The PDK used here is IHP SG13G2 with a modified .lib file: the timing, capacitance and power values were changed, while the .lef, .gds and wire RC files are unchanged. All results below are for the modified .lib, and differ from what the original PDK gives.

`src/rtl/spi_pkg.sv`:
```
// Shared definitions for the SPI slave frame controller: state encoding,
// R/W bit meaning and the bit-counter width rule.
package spi_pkg;

   typedef enum logic [2:0] {
      IDLE       = 3'd0,
      ADDR       = 3'd1,
      WRITE      = 3'd2,
      READ_LOAD  = 3'd3,
      READ_SHIFT = 3'd4,
      NEXT       = 3'd5
   } state_e;

   localparam logic RW_WRITE = 1'b0;
   localparam logic RW_READ  = 1'b1;

   // Wide enough to hold ADDR_W (the R/W sample point) and DATA_W.
   function automatic int cnt_width(input int addr_w, input int data_w);
      int m;
      m = (addr_w + 1 > data_w) ? addr_w + 1 : data_w;
      return $clog2(m + 1);
   endfunction

endpackage

```
`src/rtl/spi_bit_counter.sv`:
```
// Bit counter for the SPI frame: synchronous clear has priority over
// increment; tc flags when the count equals the supplied terminal value.
module spi_bit_counter #(
   parameter int CW = 4
) (
   input  logic          clk,
   input  logic          rst_n,
   input  logic          clr_i,
   input  logic          inc_i,
   input  logic [CW-1:0] tc_val_i,
   output logic [CW-1:0] cnt_o,
   output logic          tc_o
);

   logic [CW-1:0] cnt_q;

   always_ff @(posedge clk or negedge rst_n) begin
      if (!rst_n) begin
         cnt_q <= '0;
      end else if (clr_i) begin
         cnt_q <= '0;
      end else if (inc_i) begin
         cnt_q <= cnt_q + 1'b1;
      end
   end

   assign cnt_o = cnt_q;
   assign tc_o  = (cnt_q == tc_val_i);

endmodule

```
`src/rtl/spi_slave_ctrl.sv`:
```
// SPI slave frame sequencer: address phase, then write or read words,
// optionally bursting at auto-incremented addresses while cs_n stays low.
//
// state      | meaning
// IDLE       | waiting for cs_n low
// ADDR       | shifting address bits, then sampling the R/W bit
// WRITE      | shifting one write word; last bit strobes dm_we
// READ_LOAD  | one clk; the following clk carries sr_we
// READ_SHIFT | MISO driven while one read word shifts out
// NEXT       | word boundary; burst advances address, else wait for cs_n
module spi_slave_ctrl
   import spi_pkg::*;
#(
   parameter int ADDR_W   = 7,
   parameter int DATA_W   = 8,
   parameter int BURST_EN = 1
) (
   input  logic clk,
   input  logic rst_n,
   input  logic sclk_pos,
   input  logic cs_n,
   input  logic shift_reg_out,
   output logic addr_we,
   output logic dm_we,
   output logic sr_we,
   output logic miso_buff,
   output logic addr_inc,
   output logic busy,
   output logic frame_err
);

   localparam int CW = cnt_width(ADDR_W, DATA_W);

   state_e        state_q, state_d;
   logic          dir_q, dir_d;
   logic          addr_we_q, addr_we_d, dm_we_q, dm_we_d, sr_we_q, sr_we_d;
   logic          miso_q, miso_d, inc_q, inc_d, busy_q, busy_d, err_q, err_d;
   logic [CW-1:0] cnt, tc_val;
   logic          tc, cnt_clr, cnt_inc;

   assign tc_val  = (state_q == ADDR) ? CW'(ADDR_W) : CW'(DATA_W - 1);
   assign cnt_clr = (state_d != state_q) || (state_q == IDLE);
   assign cnt_inc = sclk_pos && !cs_n && !cnt_clr &&
                    (state_q == ADDR || state_q == WRITE || state_q == READ_SHIFT);

   spi_bit_counter #(.CW(CW)) u_cnt (
      .clk      (clk),
      .rst_n    (rst_n),
      .clr_i    (cnt_clr),
      .inc_i    (cnt_inc),
      .tc_val_i (tc_val),
      .cnt_o    (cnt),
      .tc_o     (tc)
   );

   always_comb begin
      state_d   = state_q;
      dir_d     = dir_q;
      addr_we_d = 1'b0;
      dm_we_d   = 1'b0;
      sr_we_d   = 1'b0;
      inc_d     = 1'b0;
      err_d     = 1'b0;
      case (state_q)
         IDLE: if (!cs_n) state_d = ADDR;
         ADDR: begin
            if (cs_n) begin
               state_d = IDLE;
               err_d   = 1'b1;
            end else if (sclk_pos && tc) begin
               addr_we_d = 1'b1;
               dir_d     = shift_reg_out;
               state_d   = (shift_reg_out == RW_READ) ? READ_LOAD : WRITE;
            end
         end
         WRITE: begin
            if (cs_n) begin
               state_d = IDLE;
               err_d   = (cnt != '0);
            end else if (sclk_pos && tc) begin
               dm_we_d = 1'b1;
               state_d = NEXT;
            end
         end
         READ_LOAD: begin
            if (cs_n) begin
               state_d = IDLE;
            end else begin
               sr_we_d = 1'b1;
               state_d = READ_SHIFT;
            end
         end
         READ_SHIFT: begin
            if (cs_n) begin
               state_d = IDLE;
               err_d   = (cnt != '0);
            end else if (sclk_pos && tc) begin
               state_d = NEXT;
            end
         end
         NEXT: begin
            if (cs_n) begin
               state_d = IDLE;
            end else if (BURST_EN != 0) begin
               inc_d   = 1'b1;
               state_d = (dir_q == RW_READ) ? READ_LOAD : WRITE;
            end
         end
         default: state_d = IDLE;
      endcase
      miso_d = (state_d == READ_SHIFT);
      busy_d = (state_d != IDLE);
   end

   always_ff @(posedge clk or negedge rst_n) begin
      if (!rst_n) begin
         state_q   <= IDLE;
         dir_q     <= RW_WRITE;
         addr_we_q <= 1'b0;
         dm_we_q   <= 1'b0;
         sr_we_q   <= 1'b0;
         miso_q    <= 1'b0;
         inc_q     <= 1'b0;
         busy_q    <= 1'b0;
         err_q     <= 1'b0;
      end else begin
         state_q   <= state_d;
         dir_q     <= dir_d;
         addr_we_q <= addr_we_d;
         dm_we_q   <= dm_we_d;
         sr_we_q   <= sr_we_d;
         miso_q    <= miso_d;
         inc_q     <= inc_d;
         busy_q    <= busy_d;
         err_q     <= err_d;
      end
   end

   assign addr_we   = addr_we_q;
   assign dm_we     = dm_we_q;
   assign sr_we     = sr_we_q;
   assign miso_buff = miso_q;
   assign addr_inc  = inc_q;
   assign busy      = busy_q;
   assign frame_err = err_q;

endmodule

```
`config.mk`:
```
export PLATFORM = ihp-sg13g2
export DESIGN_NAME = spi_slave_ctrl
export DESIGN_NICKNAME = d
export VERILOG_FILES = /design/src/rtl/spi_pkg.sv /design/src/rtl/spi_bit_counter.sv /design/src/rtl/spi_slave_ctrl.sv
export SDC_FILE = /design/constraint.sdc
export NUM_CORES = 1
export LEC_CHECK = 0
export BUFFER_PORTS_ARGS = -buffer_cell sg13g2_buf_4
export CORE_UTILIZATION = 25
export CTS_CLUSTER_DIAMETER = 40
export DETAILED_ROUTE_END_ITERATION = 16
export LIB_FILES = /design/modified/sg13g2_stdcell_typ_1p20V_25C.lib
export MAX_ROUTING_LAYER = Metal4
export PLACE_DENSITY = 0.45
export SYNTH_ARGS = -nofsm -noshare
export SYNTH_HDL_FRONTEND = slang
export SYNTH_SLANG_ARGS = --single-unit
```
`constraint.sdc`:
```
create_clock -name clk -period 1.7 [get_ports clk]
set_input_delay 0.17 -clock clk [delete_from_list [all_inputs] [get_ports clk]]
set_output_delay 0.17 -clock clk [all_outputs]
set_load 0.005 [all_outputs]
```
`ihp-sg13g2_excerpts/config.mk`:
```
# Some lines of ihp-sg13g2/config.mk
# The design's config.mk overrides what is set with ?=.
export DONT_USE_CELLS += \
sg13g2_lgcp_1 \
sg13g2_sighold \
sg13g2_slgcp_1 \
sg13g2_dfrbp_2
export IO_PLACER_V ?= Metal2
export IO_PLACER_H ?= Metal3
export MIN_ROUTING_LAYER    ?= Metal2
export MAX_ROUTING_LAYER    ?= Metal5
```
`ihp-sg13g2_excerpts/tech.lef`:
```
# Some lines of ihp-sg13g2/lef/sg13g2_tech.lef
LAYER Metal1
  TYPE ROUTING ;
  DIRECTION HORIZONTAL ;
  PITCH 0.42 ;
  WIDTH 0.16 ;
END Metal1
LAYER Metal2
  TYPE ROUTING ;
  DIRECTION VERTICAL ;
  PITCH 0.48 ;
  WIDTH 0.20 ;
END Metal2
LAYER Metal3
  TYPE ROUTING ;
  DIRECTION HORIZONTAL ;
  PITCH 0.42 ;
  WIDTH 0.20 ;
END Metal3
LAYER Metal4
  TYPE ROUTING ;
  DIRECTION VERTICAL ;
  PITCH 0.48 ;
  WIDTH 0.20 ;
END Metal4
LAYER Metal5
  TYPE ROUTING ;
  DIRECTION HORIZONTAL ;
  PITCH 0.42 ;
  WIDTH 0.20 ;
END Metal5
# Some lines of ihp-sg13g2/lef/sg13g2_stdcell.lef
SITE CoreSite
  CLASS CORE ;
  SIZE 0.48 BY 3.78 ;
END CoreSite
```
`ihp-sg13g2_excerpts/setRC.tcl`:
```
# Some lines of ihp-sg13g2/setRC.tcl
# Resistance in kohm and capacitance in pF, per um of wire. Final timing uses extracted values instead.
set_layer_rc -layer Metal2 -resistance 2.53519E-03 -capacitance 1.69121E-04
set_layer_rc -layer Metal3 -resistance 1.54329E-03 -capacitance 1.82832E-04
set_layer_rc -layer Metal4 -resistance 6.31424E-04 -capacitance 1.66454E-04
set_layer_rc -layer Metal5 -resistance 6.84051E-04 -capacitance 8.57431E-05
set_wire_rc -signal -resistance 2.07259E-03 -capacitance 1.73072E-04
set_wire_rc -clock -resistance 2.48603E-03 -capacitance 1.44812E-04
```
`ihp-sg13g2_excerpts/modified/cells.lib`:
```
/* modified .lib: these are not the original PDK's values */
/* An excerpt, not the whole library; the values are the modified ones that the flow read. It holds,
   for a selection of cell families, the type with the most total area after synthesis. It also
   covers part of the worst setup path after synthesis. Delay tables are given for some arcs of that
   path, cut to the rows and columns near its slews and loads. Of an arc's conditions, only those
   that set its delay on the path are kept. Further tables are examples, with their first few index
   points only. Other cells, attributes and tables are omitted. */
/* /design/modified/sg13g2_stdcell_typ_1p20V_25C.lib (modified) */
library (sg13g2_stdcell_typ_1p20V_25C) {
  delay_model : table_lookup;
  capacitive_load_unit (1,pf);
  leakage_power_unit : "1pW";
  time_unit : "1ns";
  voltage_unit : "1V";
  input_threshold_pct_fall : 50;
  input_threshold_pct_rise : 50;
  nom_voltage : 1.2;
  output_threshold_pct_fall : 50;
  output_threshold_pct_rise : 50;
  slew_lower_threshold_pct_fall : 20;
  slew_lower_threshold_pct_rise : 20;
  slew_upper_threshold_pct_fall : 80;
  slew_upper_threshold_pct_rise : 80;
  power_lut_template (POWER_7x7ds1) {
    variable_1 : input_transition_time;
    variable_2 : total_output_net_capacitance;
  }
  lu_table_template (TIMING_DELAY_7x7ds1) {
    variable_1 : input_net_transition;
    variable_2 : total_output_net_capacitance;
  }
  power_lut_template (passive_POWER_7x1ds1) {
    variable_1 : input_transition_time;
  }
  cell (sg13g2_a21oi_1) {
    area : 9.072;
    cell_leakage_power : 90.4368;
    pin (Y) {
      direction : "output";
      function : "!((A1*A2)+B1)";
      max_capacitance : 0.3;
      timing () {
        related_pin : "A1";
        timing_sense : negative_unate;
        timing_type : combinational;
        cell_rise (TIMING_DELAY_7x7ds1) {
          index_1 ("0.0186, 0.0966, 0.174");
          index_2 ("0.001, 0.0234");
          values ( \
            "0.03659, 0.139388", \
            "0.0566653, 0.164706", \
            "0.0676545, 0.185993" \
          );
        }
      }
    }
    pin (A1) {
      direction : "input";
      capacitance : 0.002381;
    }
    pin (A2) {
      direction : "input";
      capacitance : 0.0024091;
    }
    pin (B1) {
      direction : "input";
      capacitance : 0.00227385;
    }
  }
  cell (sg13g2_and2_1) {
    area : 9.072;
    cell_leakage_power : 185.774;
    pin (X) {
      direction : "output";
      function : "(A*B)";
      max_capacitance : 0.3;
      timing () {
        related_pin : "A";
        timing_sense : positive_unate;
        timing_type : combinational;
        cell_rise (TIMING_DELAY_7x7ds1) {
          index_1 ("0.0186, 0.0966");
          index_2 ("0.001, 0.0234, 0.039");
          values ( \
            "0.0689494, 0.140485, 0.185936", \
            "0.102427, 0.174975, 0.220347" \
          );
        }
      }
    }
    pin (A) {
      direction : "input";
      capacitance : 0.0021866;
    }
    pin (B) {
      direction : "input";
      capacitance : 0.00218106;
    }
  }
  cell (sg13g2_buf_4) {
    area : 14.5152;
    pin (X) {
      direction : "output";
      function : "A";
      max_capacitance : 1.2;
      timing () {
        related_pin : "A";
        timing_sense : positive_unate;
        timing_type : combinational;
        cell_fall (TIMING_DELAY_7x7ds1) {
          index_1 ("0.0186, 0.0966");
          index_2 ("0.001, 0.0936");
          values ( \
            "0.0499557, 0.101317", \
            "0.0798761, 0.132044" \
          );
        }
      }
    }
    pin (A) {
      direction : "input";
      capacitance : 0.00270257;
    }
  }
  cell (sg13g2_buf_8) {
    area : 23.5872;
    cell_leakage_power : 907.424;
    pin (X) {
      direction : "output";
      function : "A";
      max_capacitance : 2.4;
    }
    pin (A) {
      direction : "input";
      capacitance : 0.00625302;
    }
  }
  cell (sg13g2_dfrbpq_1) {
    area : 48.9888;
    cell_leakage_power : 474.78;
    pin (Q) {
      direction : "output";
      function : "IQ";
      max_capacitance : 0.3;
      timing () {
        related_pin : "CLK";
        timing_sense : non_unate;
        timing_type : rising_edge;
        cell_rise (TIMING_DELAY_7x7ds1) {
          index_1 ("0.0186, 0.0966");
          index_2 ("0.001, 0.0234");
          values ( \
            "0.142244, 0.201616", \
            "0.176434, 0.236329" \
          );
        }
      }
    }
    pin (CLK) {
      direction : "input";
      capacitance : 0.00304665;
      internal_power () {
        rise_power (passive_POWER_7x1ds1) {
          index_1 ("0.0186, 0.0966, 0.174");
          values ( \
            "0.00916884, 0.00884821, 0.00887013" \
          );
        }
      }
    }
    pin (D) {
      direction : "input";
      capacitance : 0.00156158;
    }
    pin (RESET_B) {
      direction : "input";
      capacitance : 0.00559533;
    }
    ff (IQ,IQN) {
      clear : "RESET_B'";
      clocked_on : "CLK";
      next_state : "D";
    }
  }
  cell (sg13g2_inv_1) {
    area : 5.4432;
    cell_leakage_power : 59.223;
    pin (Y) {
      direction : "output";
      function : "!(A)";
      max_capacitance : 0.3;
      timing () {
        related_pin : "A";
        timing_sense : negative_unate;
        timing_type : combinational;
        cell_rise (TIMING_DELAY_7x7ds1) {
          index_1 ("0.0186, 0.0966, 0.174");
          index_2 ("0.001, 0.0234");
          values ( \
            "0.0158348, 0.0653706", \
            "0.0306717, 0.0980818", \
            "0.0380837, 0.123993" \
          );
        }
      }
    }
    pin (A) {
      direction : "input";
      capacitance : 0.00240866;
    }
  }
  cell (sg13g2_mux2_1) {
    area : 18.144;
    cell_leakage_power : 310.387;
    pin (X) {
      direction : "output";
      function : "(!S*A0)+(S*A1)";
      max_capacitance : 0.3;
      timing () {
        related_pin : "S";
        timing_sense : negative_unate;
        timing_type : combinational;
        when : "(A0 * !A1)";
        cell_fall (TIMING_DELAY_7x7ds1) {
          index_1 ("0.0186, 0.0966, 0.174");
          index_2 ("0.001, 0.0234");
          values ( \
            "0.108113, 0.159654", \
            "0.134154, 0.185638", \
            "0.150747, 0.202139" \
          );
        }
      }
    }
    pin (A0) {
      direction : "input";
      capacitance : 0.00239127;
    }
    pin (A1) {
      direction : "input";
      capacitance : 0.00248076;
    }
    pin (S) {
      direction : "input";
      capacitance : 0.00434327;
    }
  }
  cell (sg13g2_nand2b_1) {
    area : 9.072;
    cell_leakage_power : 164.631;
    pin (Y) {
      direction : "output";
      function : "!(!A_N*B)";
      max_capacitance : 0.3;
    }
    pin (A_N) {
      direction : "input";
      capacitance : 0.00224218;
    }
    pin (B) {
      direction : "input";
      capacitance : 0.00302537;
    }
  }
  cell (sg13g2_nand4_1) {
    area : 10.8864;
    pin (Y) {
      direction : "output";
      function : "!(A*B*C*D)";
      max_capacitance : 0.3;
      timing () {
        related_pin : "B";
        timing_sense : negative_unate;
        timing_type : combinational;
        cell_fall (TIMING_DELAY_7x7ds1) {
          index_1 ("0.0186, 0.0966, 0.174");
          index_2 ("0.001, 0.0234");
          values ( \
            "0.0569786, 0.199358", \
            "0.0776836, 0.22498", \
            "0.0924288, 0.249276" \
          );
        }
      }
    }
    pin (A) {
      direction : "input";
      capacitance : 0.00287103;
    }
    pin (B) {
      direction : "input";
      capacitance : 0.00301034;
    }
    pin (C) {
      direction : "input";
      capacitance : 0.00302907;
    }
    pin (D) {
      direction : "input";
      capacitance : 0.00299934;
    }
  }
  cell (sg13g2_nor4_1) {
    area : 10.8864;
    cell_leakage_power : 127.695;
    pin (Y) {
      direction : "output";
      function : "!(A+B+C+D)";
      max_capacitance : 0.3;
      internal_power () {
        related_pin : "D";
        rise_power (POWER_7x7ds1) {
          index_1 ("0.0186, 0.0966, 0.174");
          index_2 ("0.001, 0.0234");
          values ( \
            "0.00421967, 0.00457902", \
            "0.00402178, 0.00430826", \
            "0.0041399, 0.00422784" \
          );
        }
      }
    }
    pin (A) {
      direction : "input";
      capacitance : 0.00226993;
    }
    pin (B) {
      direction : "input";
      capacitance : 0.00228228;
    }
    pin (C) {
      direction : "input";
      capacitance : 0.00225897;
    }
    pin (D) {
      direction : "input";
      capacitance : 0.00215277;
    }
  }
  cell (sg13g2_nor4_2) {
    area : 21.7728;
    pin (Y) {
      direction : "output";
      function : "!(A+B+C+D)";
      max_capacitance : 0.6;
      timing () {
        related_pin : "D";
        timing_sense : negative_unate;
        timing_type : combinational;
        cell_rise (TIMING_DELAY_7x7ds1) {
          index_1 ("0.0186, 0.0966");
          index_2 ("0.001, 0.0468");
          values ( \
            "0.0454541, 0.248137", \
            "0.0631722, 0.266838" \
          );
        }
      }
    }
    pin (A) {
      direction : "input";
      capacitance : 0.00437675;
    }
    pin (B) {
      direction : "input";
      capacitance : 0.00434504;
    }
    pin (C) {
      direction : "input";
      capacitance : 0.00431077;
    }
    pin (D) {
      direction : "input";
      capacitance : 0.00420582;
    }
  }
  cell (sg13g2_o21ai_1) {
    area : 9.072;
    cell_leakage_power : 94.98;
    pin (Y) {
      direction : "output";
      function : "!((A1+A2)*B1)";
      max_capacitance : 0.3;
      timing () {
        related_pin : "A1";
        timing_sense : negative_unate;
        timing_type : combinational;
        cell_rise (TIMING_DELAY_7x7ds1) {
          index_1 ("0.0186, 0.0966");
          index_2 ("0.001, 0.0234, 0.039");
          values ( \
            "0.046789, 0.156539, 0.231689", \
            "0.0667438, 0.179222, 0.25457" \
          );
        }
      }
      internal_power () {
        related_pin : "B1";
        rise_power (POWER_7x7ds1) {
          index_1 ("0.0186, 0.0966, 0.174");
          index_2 ("0.001, 0.0234, 0.039");
          values ( \
            "0.00163983, 0.00213711, 0.00212973", \
            "0.00149133, 0.00190857, 0.0019463", \
            "0.0016349, 0.0017685, 0.00190053" \
          );
        }
      }
    }
    pin (A1) {
      direction : "input";
      capacitance : 0.0030344;
    }
    pin (A2) {
      direction : "input";
      capacitance : 0.00300654;
    }
    pin (B1) {
      direction : "input";
      capacitance : 0.00288867;
    }
  }
  cell (sg13g2_or2_1) {
    area : 9.072;
    cell_leakage_power : 103.406;
    pin (X) {
      direction : "output";
      function : "(A+B)";
      max_capacitance : 0.3;
      timing () {
        related_pin : "B";
        timing_sense : positive_unate;
        timing_type : combinational;
        cell_fall (TIMING_DELAY_7x7ds1) {
          index_1 ("0.0186, 0.0966, 0.174");
          index_2 ("0.001, 0.0234, 0.039");
          values ( \
            "0.0653724, 0.114604, 0.141855", \
            "0.0896625, 0.139552, 0.16705", \
            "0.10689, 0.157931, 0.185606" \
          );
        }
      }
    }
    pin (A) {
      direction : "input";
      capacitance : 0.00232062;
    }
    pin (B) {
      direction : "input";
      capacitance : 0.00215929;
    }
  }
  cell (sg13g2_xnor2_1) {
    area : 14.5152;
    cell_leakage_power : 299.941;
    pin (Y) {
      direction : "output";
      function : "!(A^B)";
      max_capacitance : 0.3;
      timing () {
        related_pin : "A";
        timing_sense : non_unate;
        timing_type : combinational;
        cell_rise (TIMING_DELAY_7x7ds1) {
          index_1 ("0.0186, 0.0966");
          index_2 ("0.001, 0.0234, 0.039");
          values ( \
            "0.055484, 0.190143, 0.281874", \
            "0.0835766, 0.222955, 0.315057" \
          );
        }
      }
    }
    pin (A) {
      direction : "input";
      capacitance : 0.00562179;
    }
    pin (B) {
      direction : "input";
      capacitance : 0.00508831;
    }
  }
}
```
Results with the modified .lib:
== The excerpt's cells in the synthesized netlist ==
{| class="wikitable"
|+ Instances and area
! cell !! number !! area (um^2)
|-
| dfrbpq_1 || 15 || 734.8
|-
| nor4_1 || 7 || 76.2
|-
| o21ai_1 || 7 || 63.5
|-
| nand2b_1 || 5 || 45.4
|-
| xnor2_1 || 3 || 43.5
|-
| a21oi_1 || 4 || 36.3
|-
| and2_1 || 4 || 36.3
|-
| or2_1 || 3 || 27.2
|-
| buf_8 || 1 || 23.6
|-
| nor4_2 || 1 || 21.8
|-
| mux2_1 || 1 || 18.1
|-
| inv_1 || 3 || 16.3
|-
| buf_4 || 1 || 14.5
|-
| nand4_1 || 1 || 10.9
|-
| other types (14) || 33 || 308.3
|-
| all cells || 89 || 1476.8
|}

== Cell delays on the worst setup path before layout ==
Ideal clock, no wire load.

* Path kind: flip-flop to flip-flop
* Clock arrival at the launching flip-flop: 0.0000 ns

{| class="wikitable"
|+ Arc by arc
! cell !! timing arc !! edge in and out !! slew at the input (ns) !! fanout !! output load (pF) !! arc delay (ns)
|-
| dfrbpq_1 || CLK to Q || rise to rise || 0.0000 || 5 || 0.0170 || 0.1765
|-
| nand4_1 || B to Y || rise to fall || 0.0716 || 3 || 0.0071 || 0.1108
|-
| or2_1 || B to X || fall to fall || 0.0949 || 1 || 0.0026 || 0.0927
|-
| buf_4 || A to X || fall to fall || 0.0215 || 7 || 0.0187 || 0.0609
|-
| nor4_2 || D to Y || fall to rise || 0.0235 || 2 || 0.0059 || 0.0684
|-
| mux2_1 || S to X || rise to fall || 0.0851 || 1 || 0.0016 || 0.1316
|}

* Data arrival time: 0.6410 ns
* Data required time: 1.5914 ns
* Slack: 0.9504 ns

Results with the modified .lib:
==> key figures <==
Clock tree
  – Clock slew seen by the registers of the worst setup and hold paths: 0.03 ns
  – Post-CTS Setup Bufs: 0
  – Htree depth: 2
  – CTS buffer count: 5
  – Root Buffer: buf_4
  – CTS max path bufs: 2
  – CTS tree: built
  – TritonCTS Sinks: 15
  – # resized after CTS: 0
  – Clock Latency Late Sink: 0.14 ns
  – CTS Hold Buffers Added: 0

Status
  – Status: finished clean

Floorplanning
  – Tap cells: 0
  – Core area: 5480 um^2
  – Ports: 12
  – Die width: 112 um
  – Rows: 19
  – Die Y: 112 um
  – Die Area: 12500 um^2
  – Initial Util: 26.9%

STA
  – Setup TNS: 0 ns
  – Final-report max-slew violation count: 0
  – Max-fanout violation count: 0
  – Skew final: 0.00318 ns
  – Hold Fails Final Rpt: 0
  – Max Freq: 1.13 GHz
  – Relative slew slack: 92.8%
  – RSZ-0062 raised after global routing: no
  – Final WS setup: 0.813 ns
  – Worst-margin pin slew: 0.182 ns
  – Endpoints failing setup: 0
  – Fin crit period: 0.887 ns
  – Crit share post-route: 52.2%

Power and ir drop
  – Power Density: 392 nW/um^2
  – LEAKAGE: 308 nW
  – Gate power share: 5.2%
  – Sequential Power Share: 59.5%
  – Peak supply drop: 0.830 mV
  – Clock power frac: 35.3%
  – Overall Power: 674 uW
  – Net Sw Frac: 14.5%
  – Switching Power: 97.9 uW
  – P_int: 576 uW

Placement
  – Port Buffer Count: 11
  – GPL Wtd Cong: 0.560
  – Setup slack at placement: 0.813 ns
  – Dpl hpwl: 1.89 mm
  – Area post-placement: 1630 um^2

Final layout
  – Non-Filler Cell Area, Final: 1720 um^2
  – Share of cells above drive strength 1: 16.5%
  – Multi-input logic area: 664 um^2
  – Sequential Area: 735 um^2
  – Nets: 115
  – Number of fillers in the final layout: 376
  – Ant. Diodes: 0
  – Layout area overhead: 16.5%

Worst setup path
  – Reg2reg end: dir_q
  – CP Capture Point: dir_q
  – WP data arrival: 0.92 ns
  – R2R cell count: 4
  – Crit Path Category: reg2reg
  – Worst path cell trace: nand4_1, or2_1, nor4_2, mux2_1
  – Worst r2r src: u_cnt.cnt_o[0]
  – Crit path from: u_cnt.cnt_o[0]
  – Crit Path Max Fanout: 7
  – R2R Setup Slk: 0.81 ns
  – Worst Path Required: 1.73 ns
  – CP peak stage delay: 0.21 ns
  – Crit end category: flip-flop
  – CP Launch Type: flip-flop
  – Slowest-stage cell, CP: dfrbpq_1

Routing
  – Number of nets still failing antenna checks after routing: 0
  – Drt first pass iters: 4
  – Post-DR vias/cell: 6.09
  – Vias: 664
  – WL final: 2.38 mm
  – Wire per inst: 21.8 um
  – Initial DRC count: 22
  – Remaining DRCs: 0

Logic synthesis
  – Gate Count Post-Synth: 89
  – Post-synth cell types: 28
  – Area contributors post-synth: dfrbpq_1 50%, nor4_1 5.2%, o21ai_1 4.3%
  – Cell Area, Synth: 1480 um^2
  – Number of synthesis warnings: 1
  – Top_reg_cell synth: dfrbpq_1
  – Sequential share of the synthesized area: 49.8%
  – Post-Syn Nets: 94
  – Syn Area/Cell: 16.6 um^2
  – Top cell type's share of synthesized area: 49.8%
  – FF+latch count, synth: 15
  – Largest area contributor in the netlist: dfrbpq_1

Global route
  – GR Util All Layers: 4.31%
  – Initial antenna violation count: 0
  – First-pass GRT wire length: 4.13 mm
  – Congestion Overflow GR: 0
  – Vias in the first global route: 709
  – Largest net degree at the start of global routing: 9

Run
  – Max_cap viols: 0

Min path
  – Worst Hold Class: in2reg
==> flip-flops by register name, indices dropped and copies added, names as in the netlist <==
name,flops
u_cnt.cnt_o,4
state_q,3
addr_inc,1
addr_we,1
busy,1
dir_q,1
dm_we,1
frame_err,1
miso_buff,1
sr_we,1
==> routing by layer <==
metal	global-route usage, %	vias up	routed length [um]
Metal3	4.87	2	1110
Metal2	7.86	294	1260
Metal5	-	-	0
Metal4	0	0	7
Metal1	-	368	-
==> worst min path at each step <==
stage | start | slack [ns] | depth (start not counted) | end
after floorplan | rst_n | 0.26 | 0 | addr_inc
after global placement | state_q[1] | 0.27 | 1 | busy
after detailed placement | state_q[1] | 0.29 | 1 | busy
after CTS | rst_n | 0.19 | 1 | u_cnt.cnt_o[0]
after global routing | rst_n | 0.19 | 1 | u_cnt.cnt_o[0]
final | shift_reg_out | 0.19 | 2 | dir_q
==> placed cells by master (no fill, tap or decap), types with 2 or more instances in the layout <==
| master | n |
|---|---|
| and2_1 | 4 |
| a22oi_1 | 3 |
| dfrbpq_1 | 15 |
| nor2_1 | 6 |
| buf_4 | 17 |
| buf_1 | 8 |
| inv_1 | 3 |
| nor2b_1 | 4 |
| or2_1 | 3 |
| nand2_1 | 6 |
| nor4_1 | 7 |
| nand3b_1 | 2 |
| o21ai_1 | 7 |
| a21oi_1 | 4 |
| xnor2_1 | 3 |
| nand2b_1 | 5 |
| nor3_1 | 3 |
==> kinds of logic after synthesis <==
logic type,after synthesis,synth area share (%)
buf+inv,8,5.28
xor+xnor,3,2.95
mux,1,1.23
simple gates,46,30.0
compound gates,16,10.8
flops,15,49.8
==> synth_stat cells (3+ instances only) <==
library cell and count:
a21oi_1 4, or2_1 3, and2_1 4, nor4_1 7, o21ai_1 7, nor2_1 6, nand2_1 6, inv_1 3
nand2b_1 5, nor3_1 3, a22oi_1 3, dfrbpq_1 15, xnor2_1 3, nor2b_1 4
==> power by group through the flow <==
stage	clock network [mW]	registers [mW]	logic, mW
2_1_floorplan	0	0.404	0.0175
3_3_place_gp	0	0.404	0.0360
3_5_place_dp	0	0.404	0.0355
4_1_cts	0.245	0.401	0.0356
5_1_grt	0.260	0.401	0.0400
6_report	0.238	0.401	0.0350
==> worst max-delay path, delay by kind of cell, from the launching register on <==
kind / cells / cell delay [ns]
mux: 1 / 0.14
simple gates: 3 / 0.43
flops: 1 / 0.21
==> layout make-up <==
class | count | share of cell area [%]
Timing Repair Buffer | 19 | 12.7
Inverter | 3 | 0.949
Multi-Input combinational cell | 66 | 38.6
Sequential cell | 15 | 42.7
Clock buffer | 6 | 5.06
==> stage by stage <==
step	std cells	hold slack [ns]	util [%]
2_1_floorplan	89	0.258	-
3_3_place_gp	103	0.270	29.8
3_5_place_dp	103	0.285	29.8
4_1_cts	109	0.189	31.4
5_1_grt	109	0.191	31.4
6_report	109	0.194	31.4
Power figures use the tool's default switching activity.
